**config.mk**
```make
export PLATFORM = asap7
export DESIGN_NAME = fb_scanout
export DESIGN_NICKNAME = d
export VERILOG_FILES = /design/src/rtl/fb_scanout.sv
export SDC_FILE = /design/constraint.sdc
export NUM_CORES = 1
export LEC_CHECK = 0
export ABC_AREA = 1
export ABC_CLOCK_PERIOD_IN_PS = 1050
export BUFFER_PORTS_ARGS = -buffer_cell BUFx2_ASAP7_75t_R
export CAP_MARGIN = 25
export CORE_MARGIN = 1
export CORE_UTILIZATION = 35
export CORNER = WC
export DETAILED_ROUTE_END_ITERATION = 12
export GPL_ROUTABILITY_DRIVEN = 0
export SETUP_SLACK_MARGIN = 10.0
export SYNTH_ARGS = -nofsm -noshare
export SYNTH_HDL_FRONTEND = slang
export SYNTH_SLANG_ARGS = --single-unit
```
**constraint.sdc**
```tcl
# times in ps, capacitances in fF
create_clock -name i_clk -period 1050 [get_ports i_clk]
set_clock_uncertainty 15 [all_clocks]
set_input_delay 105 -clock i_clk [delete_from_list [all_inputs] [get_ports i_clk]]
set_output_delay 105 -clock i_clk [all_outputs]
set_load 10 [all_outputs]
```
**src/rtl/fb_scanout.sv**
```systemverilog
// 640x480@60 VGA scanout of a 320x240 12-bit frame buffer, pixel-doubled 2x2.
// Counters -> address register -> sync RAM read -> output register, 3 cycles end to end.
module fb_scanout #(
    parameter int unsigned HActive = 640,
    parameter int unsigned HFp     = 16,
    parameter int unsigned HSync   = 96,
    parameter int unsigned HBp     = 48,
    parameter int unsigned VActive = 480,
    parameter int unsigned VFp     = 10,
    parameter int unsigned VSync   = 2,
    parameter int unsigned VBp     = 33,
    parameter int unsigned FbW     = 320,
    parameter bit          SyncPol = 1'b0
) (
    input  logic        i_clk,
    input  logic        i_rst,
    output logic [16:0] o_fb_r_addr,
    output logic        o_fb_r_en,
    input  logic [11:0] i_fb_r_data,
    output logic [3:0]  o_vga_r,
    output logic [3:0]  o_vga_g,
    output logic [3:0]  o_vga_b,
    output logic        o_hsync,
    output logic        o_vsync,
    output logic        o_de,
    output logic        o_vblank,
    output logic        o_frame_done
);

    localparam logic [9:0]  HLast   = 10'(HActive + HFp + HSync + HBp - 1);
    localparam logic [9:0]  VLast   = 10'(VActive + VFp + VSync + VBp - 1);
    localparam logic [9:0]  HAct    = 10'(HActive);
    localparam logic [9:0]  VAct    = 10'(VActive);
    localparam logic [9:0]  HsStart = 10'(HActive + HFp);
    localparam logic [9:0]  HsEnd   = 10'(HActive + HFp + HSync - 1);
    localparam logic [9:0]  VsStart = 10'(VActive + VFp);
    localparam logic [9:0]  VsEnd   = 10'(VActive + VFp + VSync - 1);
    localparam logic [16:0] RowStep = 17'(FbW);

    // Flag bundle carried down the pipeline: {active, hsync, vsync, vblank, frame_done}.
    localparam logic [4:0]  FlagsRst = {1'b0, ~SyncPol, ~SyncPol, 2'b00};

    logic [9:0]  h_q, h_d;
    logic [9:0]  v_q, v_d;
    logic [16:0] row_base_q, row_base_d;
    logic [16:0] addr_q, addr_d;
    logic        en_q;
    logic [4:0]  flags_s0, flags_s1_q, flags_s2_q;
    logic        active_s0;
    logic        de_q;
    logic [11:0] rgb_q, rgb_d;
    logic        hsync_q, vsync_q, vblank_q, frame_done_q;

    // Raster counters; row_base steps once per pair of visible lines.
    always_comb begin
        h_d        = h_q + 10'd1;
        v_d        = v_q;
        row_base_d = row_base_q;
        if (h_q == HLast) begin
            h_d = '0;
            if (v_q == VLast) begin
                v_d        = '0;
                row_base_d = '0;
            end else begin
                v_d = v_q + 10'd1;
                if (v_q[0] && (v_q < VAct)) begin
                    row_base_d = row_base_q + RowStep;
                end
            end
        end
    end

    always_comb begin
        active_s0 = (h_q < HAct) && (v_q < VAct);
        flags_s0  = {
            active_s0,
            ((h_q >= HsStart) && (h_q <= HsEnd)) ? SyncPol : ~SyncPol,
            ((v_q >= VsStart) && (v_q <= VsEnd)) ? SyncPol : ~SyncPol,
            (v_q >= VAct),
            (h_q == 10'd0) && (v_q == VAct)
        };
        addr_d = active_s0 ? (row_base_q + {8'd0, h_q[9:1]}) : addr_q;
        rgb_d  = flags_s2_q[4] ? i_fb_r_data : 12'd0;
    end

    always_ff @(posedge i_clk) begin
        if (i_rst) begin
            h_q          <= '0;
            v_q          <= '0;
            row_base_q   <= '0;
            addr_q       <= '0;
            en_q         <= 1'b0;
            flags_s1_q   <= FlagsRst;
            flags_s2_q   <= FlagsRst;
            de_q         <= 1'b0;
            rgb_q        <= '0;
            hsync_q      <= ~SyncPol;
            vsync_q      <= ~SyncPol;
            vblank_q     <= 1'b0;
            frame_done_q <= 1'b0;
        end else begin
            h_q          <= h_d;
            v_q          <= v_d;
            row_base_q   <= row_base_d;
            addr_q       <= addr_d;
            en_q         <= active_s0;
            flags_s1_q   <= flags_s0;
            flags_s2_q   <= flags_s1_q;
            de_q         <= flags_s2_q[4];
            rgb_q        <= rgb_d;
            hsync_q      <= flags_s2_q[3];
            vsync_q      <= flags_s2_q[2];
            vblank_q     <= flags_s2_q[1];
            frame_done_q <= flags_s2_q[0];
        end
    end

    assign o_fb_r_addr  = addr_q;
    assign o_fb_r_en    = en_q;
    assign o_vga_r      = rgb_q[11:8];
    assign o_vga_g      = rgb_q[7:4];
    assign o_vga_b      = rgb_q[3:0];
    assign o_de         = de_q;
    assign o_hsync      = hsync_q;
    assign o_vsync      = vsync_q;
    assign o_vblank     = vblank_q;
    assign o_frame_done = frame_done_q;

endmodule
```
==> run metrics, run 1 <==
top sig layer M5; status completed; worst skew pair latency between 90 and 100 ps; Slew headroom 31.8%; IO buf count 48; Hold Startpoint i_fb_r_data[3]; drt total wl about 960 um; startpoint types flop; row count 45; Die Width between 10 and 15 um; area delta synth->final 12.3%; synth unique cells 33; commonest non-fill, non-tap cells in the layout DFFHQNx1 (75), INVx1 (73), BUFx2 (52); fraction of layout cells with a size suffix above 1 a little under a third; die area roughly 210 um2; Initial Util between 30% and 40%; CTS sink count between 70 and 80; multi-input logic area approximately 28 um2; worst slew pin tran roughly 220 ps; WL M4 between 60 and 70 um; Hold WC Path Type input port to flop; CTS Hold Bufs 0; clock buffer count from CTS 9; largest net degree at the start of global routing 25; CTS clk-pin slew, worst paths between 30 and 40 ps; IO Pins 49; syn_area_per_cell 0.126 um2; most common cell after layout, fill and taps aside DFFHQNx1; ANT nets after route 0; core area ~150 um2; fillers 772; VDD IR max roughly 0.54 mV; wire per inst 1.69 um; Yosys warning total 1; Worst Hold Slack approximately 25 ps; clock tree buffer depth 2; gr ovfl total 0; Vias 3360; crit path DAT 653 ps; M3 Routed Length approximately 450 um; CP startpoint v_q[7]$_SDFFE_PP0P_; ys flop type DFFHQNx1; critical path class flop to flop; Final Cycle Share ~57%; Cells after Synth 432; vias in the first global route approximately 3200; Synth Net Count 446; Max Clock Freq 1680 MHz; Chip Height approximately 14 um; # nets final 485; Mapped Area around 55 um2; fin. max-slew vios 0; Total GRT Usage just under 6%; H-tree levels 3; CTS Root Cell BUFx4; Vias per Instance around 6; Max-Cap Viols 0; Final TNS setup 0 ps; final hold vios 0; CTS tree built; wl on M2 412 um; post-synthesis sequential area ratio approximately 40%; Post-CTS Resized 0; hpwl dp just over 700 um; diodes inserted 0; Tmin final roughly 600 ps; post-CTS setup buffers 0; leakage approximately 820 nW; First-pass DRT Iterations 3; Async SR Flop Fraction 0%; Power Density 2140 nW/um2; first-pass GRT wire length ~1.6 mm; R2R setup slack 453 ps; crit path max fanout 20; Residual DRC 0; Synth Register Bits 75; area occupied by registers around 22 um2; DR iter-0 viols 76; CP required 1107 ps; RSZ-0062 raised after global routing no; Final Setup Violations 0; Crit Reg-Reg Startpoint v_q[7]$_SDFFE_PP0P_; crit end category flop
## layer usage
layer,track usage (%),vias up
M7,0,-
M6,0,0
M5,2.40,0
M4,1.70,26
M3,11.1,104
M2,13.8,1798
M1,-,1432
## path summary, 6_finish.rpt
check	to	cells past startpoint
worst max-delay path	o_fb_r_addr[11]$_SDFFE_PP0P_	6
worst min-delay path	rgb_q[3]$_SDFF_PP0_	2
worst max register to register	o_fb_r_addr[11]$_SDFFE_PP0P_	6
worst min register to register	flags_s2_q[3]$_SDFF_PP1_	1
## cell families after synthesis
logic type / after synthesis / synth area share, %
and+or+nand+nor: 146 / 26.0
buffers and inverters: 97 / 9.56
AOI/OAI and AO/OA: 95 / 18.8
DFF: 75 / 40.0
xor gates and xnor gates: 19 / 5.58
## worst max-delay path, stage by stage (launching register included)
cell,delay [ps]
DFFHQNx1,117
NOR2x2,37
AND2x2,48
OR3x1,112
INVx1,140
OA21x2,68
OA21x2,32
## power by group
group / internal, mW / total, mW / switching [mW]
Clock: 0.0332 / 0.0564 / 0.0232
Combinational: 0.00237 / 0.00710 / 0.00414
Sequential: 0.0670 / 0.0676 / 0.000430
Total: 0.103 / 0.131 / 0.0277
## sequential cells by signal, indices dropped and copies added (netlist names)
name	cells
o_vsync	1
row_base_q	11
o_fb_r_addr	17
o_frame_done	1
o_vblank	1
v_q	10
o_fb_r_en	1
flags_s2_q	5
o_hsync	1
o_de	1
rgb_q	12
h_q	10
flags_s1_q	4
## area by class of cell
type                    count  share of cell area (%)
clock buffers              15                    3.69
clock inverters             1                   0.119
inverters                  75                    5.40
multi-input cells         260                    44.9
flip-flops and latches     75                    35.7
well taps                  90                    4.28
repair buffers             50                    5.95
## through the flow
stage | power [mW] | cell area, um2 | setup WS, ps | std cells | utilization, %
after floorplan | 0.0758 | 54.6 | 632 | 432 | -
after global placement | 0.0774 | 59.0 | 469 | 550 | 39.1
after detailed placement | 0.0774 | 59.0 | 456 | 550 | 39.1
after CTS | 0.132 | 61.3 | 454 | 566 | 40.6
after global routing | 0.134 | 61.3 | 420 | 566 | 40.6
final | 0.131 | 61.3 | 453 | 566 | 40.6
## synth_stat cells (3+ instances only)
| library cell | n | area share, % |
|---|---|---|
| AND2x2 | 27 | 4.3 |
| AND3x1 | 16 | 2.6 |
| AND4x1 | 4 | 0.75 |
| AO21x1 | 16 | 2.6 |
| AOI21x1 | 30 | 6.4 |
| BUFx2 | 13 | 1.7 |
| BUFx3 | 5 | 0.80 |
| DFFHQNx1 | 75 | 40 |
| INVx1 | 73 | 5.8 |
| NAND2x1 | 37 | 5.9 |
| NAND3x1 | 3 | 0.88 |
| NOR2x1 | 34 | 5.4 |
| NOR2x2 | 4 | 1.1 |
| OA21x2 | 26 | 4.9 |
| OAI21x1 | 19 | 4.1 |
| OR3x1 | 9 | 1.4 |
| XOR2x2 | 18 | 5.3 |
Note: power is estimated with default switching activity, not from simulation.
==> run 2, diff against run 1 <==
--- a/config.mk
+++ b/config.mk
@@ -6,7 +6,7 @@
 export NUM_CORES = 1
 export LEC_CHECK = 0
 export ABC_AREA = 1
-export ABC_CLOCK_PERIOD_IN_PS = 1050
+export ABC_CLOCK_PERIOD_IN_PS = 486
 export BUFFER_PORTS_ARGS = -buffer_cell BUFx2_ASAP7_75t_R
 export CAP_MARGIN = 25
 export CORE_MARGIN = 1
==> constraint.sdc (replaced) <==
# times in ps, capacitances in fF
create_clock -name i_clk -period 486 [get_ports i_clk]
set_clock_uncertainty 15 [all_clocks]
set_input_delay 48.6 -clock i_clk [delete_from_list [all_inputs] [get_ports i_clk]]
set_output_delay 48.6 -clock i_clk [all_outputs]
set_load 10 [all_outputs]
==> run metrics, run 2 (synthesis results as in run 1) <==
area delta synth->final 16.7% (was 12.3%); Power Density 4280 nW/um2 (was 2140 nW/um2); Hold Startpoint i_fb_r_data[5] (was i_fb_r_data[3]); commonest non-fill, non-tap cells in the layout BUFx2 (80), DFFHQNx1 (75), INVx1 (73) (was DFFHQNx1 (75), INVx1 (73), BUFx2 (52)); area occupied by registers 21.9 um2 (unchanged); First-pass DRT Iterations 3 (unchanged); crit end category flop (unchanged); drt total wl 944 um (was 955 um); pre-CTS setup slack 39.7 ps (was 456 ps); Sw Share 24.3% (was 21.2%); clock buffer count from CTS 9 (unchanged); Hold WC Path Type input port to flop (unchanged); CTS clk-pin slew, worst paths 41 ps (was 36 ps); Chip Height 14.5 um (unchanged); clock tree buffer depth 2 (unchanged); Max Clock Freq 2230 MHz (was 1680 MHz); Switch Pwr 66.1 uW (was 27.7 uW); most common cell after layout, fill and taps aside BUFx2 (was DFFHQNx1); multi-input logic area 27.5 um2 (unchanged); DR iter-0 viols 40 (was 76); vias in the first global route 3408 (was 3211); status completed (unchanged); IO buf count 48 (unchanged); final hold vios 0 (unchanged); crit path DAT 506 ps (was 653 ps); first-pass GRT wire length 1.58 mm (was 1.59 mm); sequential share of power 53.4% (was 51.6%); CTS sink count 75 (unchanged); fillers 750 (was 772); ANT nets after route 0 (unchanged); RSZ-0062 raised after global routing no (unchanged); gr ovfl total 0 (unchanged); IO Pins 49 (unchanged); Vias 3512 (was 3360); VDD IR max 2.01 mV (was 0.539 mV); Residual DRC 0 (unchanged); Initial Util 36.2% (unchanged); max reg flops 17 (unchanged); worst setup slack after layout 36.7 ps (was 453 ps); critical path class flop to flop (unchanged); Vias per Instance 5.84 (was 5.94); startpoint types flop (unchanged); Slew headroom 39.3% (was 31.8%); hpwl dp 697 um (was 710 um); CTS tree built (unchanged); row count 45 (unchanged); Total GRT Usage 5.72% (was 5.94%); Combinational Power Share 6.3% (was 5.4%); Final Setup Violations 0 (unchanged); worst skew pair latency 93 ps (was 92 ps); Tmin final 449 ps (was 597 ps); CP required 543 ps (was 1107 ps); # nets final 520 (was 485); Max-Cap Viols 0 (unchanged); fraction of layout cells with a size suffix above 1 36.4% (was 31.7%); die area 210 um2 (unchanged); largest net degree at the start of global routing 33 (was 25); Internal 206 uW (was 103 uW); wire per inst 1.57 um (was 1.69 um); fin. max-slew vios 0 (unchanged); CP startpoint v_q[7]$_SDFFE_PP0P_ (unchanged); worst slew pin tran 194 ps (was 218 ps); leakage 861 nW (was 818 nW); Final TNS setup 0 ps (unchanged); Die Width 14.5 um (unchanged); CTS Root Cell BUFx4 (unchanged); part of the power in the clock network 40.3% (was 43.0%); crit path max fanout 19 (was 20); H-tree levels 3 (unchanged); Final Core Density 42.2% (was 40.6%); core area 151 um2 (unchanged); Final Cycle Share 92.5% (was 56.8%); Crit Reg-Reg Startpoint v_q[7]$_SDFFE_PP0P_ (unchanged); diodes inserted 0 (unchanged)
-- run 2: cell types whose count changed in the layout (fill, tap and decap cells not counted), sizes merged --
cell	change
BUF	+31
INV	+4
-- run 2: through the flow --
step	cell area [um2]	total power [mW]	hold WS, ps	instances
finish	63.7	0.273	16.7	601
global route	63.7	0.280	12.4	601
CTS	63.5	0.274	15.1	599
detailed placement	59.7	0.166	53.1	559
global placement	59.7	0.166	52.9	559
floorplan	54.6	0.163	31.4	432
-- run 2: cell type report --
| class | instances | share of cell area [%] |
|---|---|---|
| Clock inverter | 5 | 0.778 |
| Inverter | 75 | 5.19 |
| Multi-Input combinational cell | 260 | 43.2 |
| Tap cell | 90 | 4.12 |
| Sequential cell | 75 | 34.3 |
| Timing Repair Buffer | 85 | 9.97 |
| Clock buffer | 11 | 2.45 |
-- run 2: critical path: stages (launching register included) --
cell	delay, ps
DFFHQNx1	116
NOR2x2	37
AND2x2	48
OR3x1	50
BUFx2	64
NOR2x1	31
AO21x1	31
OA21x2	32
-- run 2: power by group through the flow --
stage	Sequential (mW)	Clock, mW	Combinational, mW
after floorplan	0.151	0	0.0115
after global placement	0.152	0	0.0147
after detailed placement	0.152	0	0.0147
after CTS	0.145	0.111	0.0173
after global routing	0.145	0.116	0.0180
final	0.145	0.110	0.0172
-- run 2: what timing repair did --
action,in CTS,in global routing
hold endpoints to repair,12,0
setup buffers,0,2
hold buffers,24,0
resized for setup,0,1
endpoints found under the setup margin,0,2
-- run 2: worst paths after layout --
check,endpoint,slack [ps],cells after the start
setup / recovery,o_fb_r_addr[8]$_SDFFE_PP0P_,37,7
hold / removal,rgb_q[5]$_SDFF_PP0_,17,4
setup reg to reg,o_fb_r_addr[8]$_SDFFE_PP0P_,37,7
hold reg to reg,flags_s2_q[3]$_SDFF_PP1_,47,1
-- run 2: per-layer routing --
| layer | up-vias | wire length, um | GRT usage [%] |
|---|---|---|---|
| M1 | 1502 | - | - |
| M2 | 1878 | 404 | 13.3 |
| M3 | 105 | 447 | 11.0 |
| M4 | 27 | 67 | 1.58 |
| M5 | 0 | 23 | 1.98 |
| M6 | 0 | 0 | 0 |
| M7 | - | 0 | 0 |
==> run 3, diff against run 2 <==
--- a/config.mk
+++ b/config.mk
@@ -14,6 +14,7 @@
 export CORNER = WC
 export DETAILED_ROUTE_END_ITERATION = 12
 export GPL_ROUTABILITY_DRIVEN = 0
+export REMOVE_ABC_BUFFERS = 1
 export SETUP_SLACK_MARGIN = 10.0
 export SYNTH_ARGS = -nofsm -noshare
 export SYNTH_HDL_FRONTEND = slang
==> run metrics, run 3 (synthesis results as in run 1) <==
Hold WC Path Type input port to flop (unchanged); vias in the first global route 3391 (was 3408); Final Cycle Share 91.2% (was 92.5%); final hold vios 0 (unchanged); Max-Cap Viols 0 (unchanged); Initial Util 36.2% (unchanged); Internal 222 uW (was 206 uW); die area 210 um2 (unchanged); startpoint types flop (unchanged); CP required 556 ps (was 543 ps); pre-CTS setup slack 39.0 ps (was 39.7 ps); IO buf count 48 (unchanged); diodes inserted 0 (unchanged); Final Setup Violations 0 (unchanged); DR iter-0 viols 34 (was 40); Worst path depth 9 (was 7); hpwl dp 676 um (was 697 um); area delta synth->final 18.6% (was 16.7%); ANT nets after route 0 (unchanged); Vias per Instance 5.91 (was 5.84); Slew headroom 37.7% (was 39.3%); drt total wl 935 um (was 944 um); CTS clk-pin slew, worst paths 38 ps (was 41 ps); row count 45 (unchanged); critical path class flop to flop (unchanged); RSZ-0062 raised after global routing no (unchanged); first-pass GRT wire length 1.56 mm (was 1.58 mm); fraction of layout cells with a size suffix above 1 37.3% (was 36.4%); CTS Root Cell BUFx4 (unchanged); Power Density 4420 nW/um2 (was 4280 nW/um2); Chip Height 14.5 um (unchanged); Vias 3592 (was 3512); Max Clock Freq 2250 MHz (was 2230 MHz); Total GRT Usage 5.67% (was 5.72%); wire per inst 1.54 um (was 1.57 um); Inst Count DP 562 (was 559); core area 151 um2 (unchanged); Crit Reg-Reg Startpoint h_q[1]$_SDFF_PP0_ (was v_q[7]$_SDFFE_PP0P_); fillers 728 (was 750); Residual DRC 0 (unchanged); commonest non-fill, non-tap cells in the layout BUFx2 (84), DFFHQNx1 (75), INVx1 (73) (was BUFx2 (80), DFFHQNx1 (75), INVx1 (73)); fin. max-slew vios 0 (unchanged); crit path DAT 514 ps (was 506 ps); Tmin final 443 ps (was 449 ps); clock buffer count from CTS 9 (unchanged); Sw Share 22.2% (was 24.3%); worst setup slack after layout 42.5 ps (was 36.7 ps); # nets final 527 (was 520); Combinational Power Share 6.0% (was 6.3%); IO Pins 49 (unchanged); worst skew pair latency 93 ps (about the same); CTS sink count 75 (unchanged); Cell Chain, Critical Path NOR2x2 > NAND3x2 > NOR2x2 > NAND3x2 > BUFx6f > NOR2x2 > BUFx6f > NAND2x1 > AOI21x1 (was NOR2x2 > AND2x2 > OR3x1 > BUFx2 > NOR2x1 > AO21x1 > OA21x2); CTS tree built (unchanged); sequential share of power 50.8% (was 53.4%); fin cells 608 (was 601); Worst Hold Slack 15.0 ps (was 16.7 ps); CP startpoint h_q[1]$_SDFF_PP0_ (was v_q[7]$_SDFFE_PP0P_); Switch Pwr 63.7 uW (was 66.1 uW); status completed (unchanged); most common cell after layout, fill and taps aside BUFx2 (unchanged); r2r endpoint row_base_q[16]$_SDFFE_PP0P_ (was o_fb_r_addr[8]$_SDFFE_PP0P_); gr ovfl total 0 (unchanged); worst slew pin tran 199 ps (was 194 ps); critical path's slowest cell DFFHQNx1 (unchanged); H-tree levels 3 (unchanged); leakage 888 nW (was 861 nW); crit end category flop (unchanged); Post-CTS Resized 0 (unchanged); worst r2r path cells 9 (was 7); Worst path max stage delay 107 ps (was 116 ps); part of the power in the clock network 43.2% (was 40.3%); Crit path max-delay family simple AND/OR/NAND/NOR gates (unchanged); largest net degree at the start of global routing 33 (unchanged); max reg flops 17 (unchanged); R2R setup slack 43 ps (was 37 ps); clock tree buffer depth 2 (unchanged); VDD IR max 1.40 mV (was 2.01 mV); First-pass DRT Iterations 3 (unchanged); most common cell type on the critical path NOR2x2; WP buf/inv 2 (was 1); Worst Setup EP row_base_q[16]$_SDFFE_PP0P_ (was o_fb_r_addr[8]$_SDFFE_PP0P_); crit path max fanout 11 (was 19); Die Width 14.5 um (unchanged)
-- run 3: cell types whose count changed in the layout (fill, tap and decap cells not counted), sizes merged --
cell / before / now
INV: 80 / 78
BUF: 96 / 105
-- run 3: worst reg2reg max path: stages (launching register included) --
cell and delay (ps):
DFFHQNx1 107, NOR2x2 45, NAND3x2 34, NOR2x2 30, NAND3x2 60, BUFx6f 46, NOR2x2 13, BUFx6f 43
NAND2x1 27, AOI21x1 16
-- run 3: worst min-delay path by stage --
stage | slack, ps | start | cells after the start | end
3_3_place_gp | 53 | flags_s2_q[2]$_SDFF_PP1_ | 1 | o_vsync$_SDFF_PP1_
6_report | 15 | i_rst | 3 | h_q[4]$_SDFF_PP0_
3_5_place_dp | 53 | flags_s2_q[2]$_SDFF_PP1_ | 1 | o_vsync$_SDFF_PP1_
5_1_grt | 12 | i_fb_r_data[10] | 4 | rgb_q[10]$_SDFF_PP0_
2_1_floorplan | 25 | i_rst | 1 | row_base_q[10]$_SDFFE_PP0P_
4_1_cts | 16 | i_rst | 3 | h_q[4]$_SDFF_PP0_
-- run 3: what timing repair did --
action | in CTS | in global routing
setup buffers | 0 | 6
setup endpoints to repair | 0 | 7
hold buffers | 24 | 0
endpoints found under the hold margin | 12 | 0
-- run 3: stage by stage --
step / instance area, um2 / setup TNS [ps] / util (%) / total power, mW
finish: 64.8 / 0 / 42.9 / 0.287
global route: 64.8 / 0 / 42.9 / 0.294
CTS: 64.1 / 0 / 42.5 / 0.288
detailed placement: 60.0 / 0 / 39.8 / 0.166
global placement: 60.0 / 0 / 39.8 / 0.166
floorplan: 52.7 / -244 / - / 0.161
-- run 3: area by class of cell --
cell class | instances | area [um2] | area share, %
multi-input cells | 260 | 27.5 | 42.5
flip-flops and latches | 75 | 21.9 | 33.8
repair buffers | 92 | 7.09 | 10.9
inverters | 75 | 3.31 | 5.11
well taps | 90 | 2.62 | 4.05
clock buffers | 13 | 2.11 | 3.26
clock inverters | 3 | 0.248 | 0.383
-- run 3: power by group through the flow --
| stage | Combinational (mW) | Sequential, mW | Clock, mW |
|---|---|---|---|
| 2_1_floorplan | 0.00985 | 0.151 | 0 |
| 3_3_place_gp | 0.0148 | 0.152 | 0 |
| 3_5_place_dp | 0.0148 | 0.152 | 0 |
| 4_1_cts | 0.0174 | 0.146 | 0.125 |
| 5_1_grt | 0.0180 | 0.145 | 0.130 |
| 6_report | 0.0173 | 0.146 | 0.124 |
-- run 3: metal layers --
layer	up-vias	track usage [%]	routed length [um]
M3	130	10.7	443
M4	32	1.81	67
M6	0	0	0
M5	0	1.98	25
M1	1516	-	-
M2	1914	13.2	398
M7	-	0	0
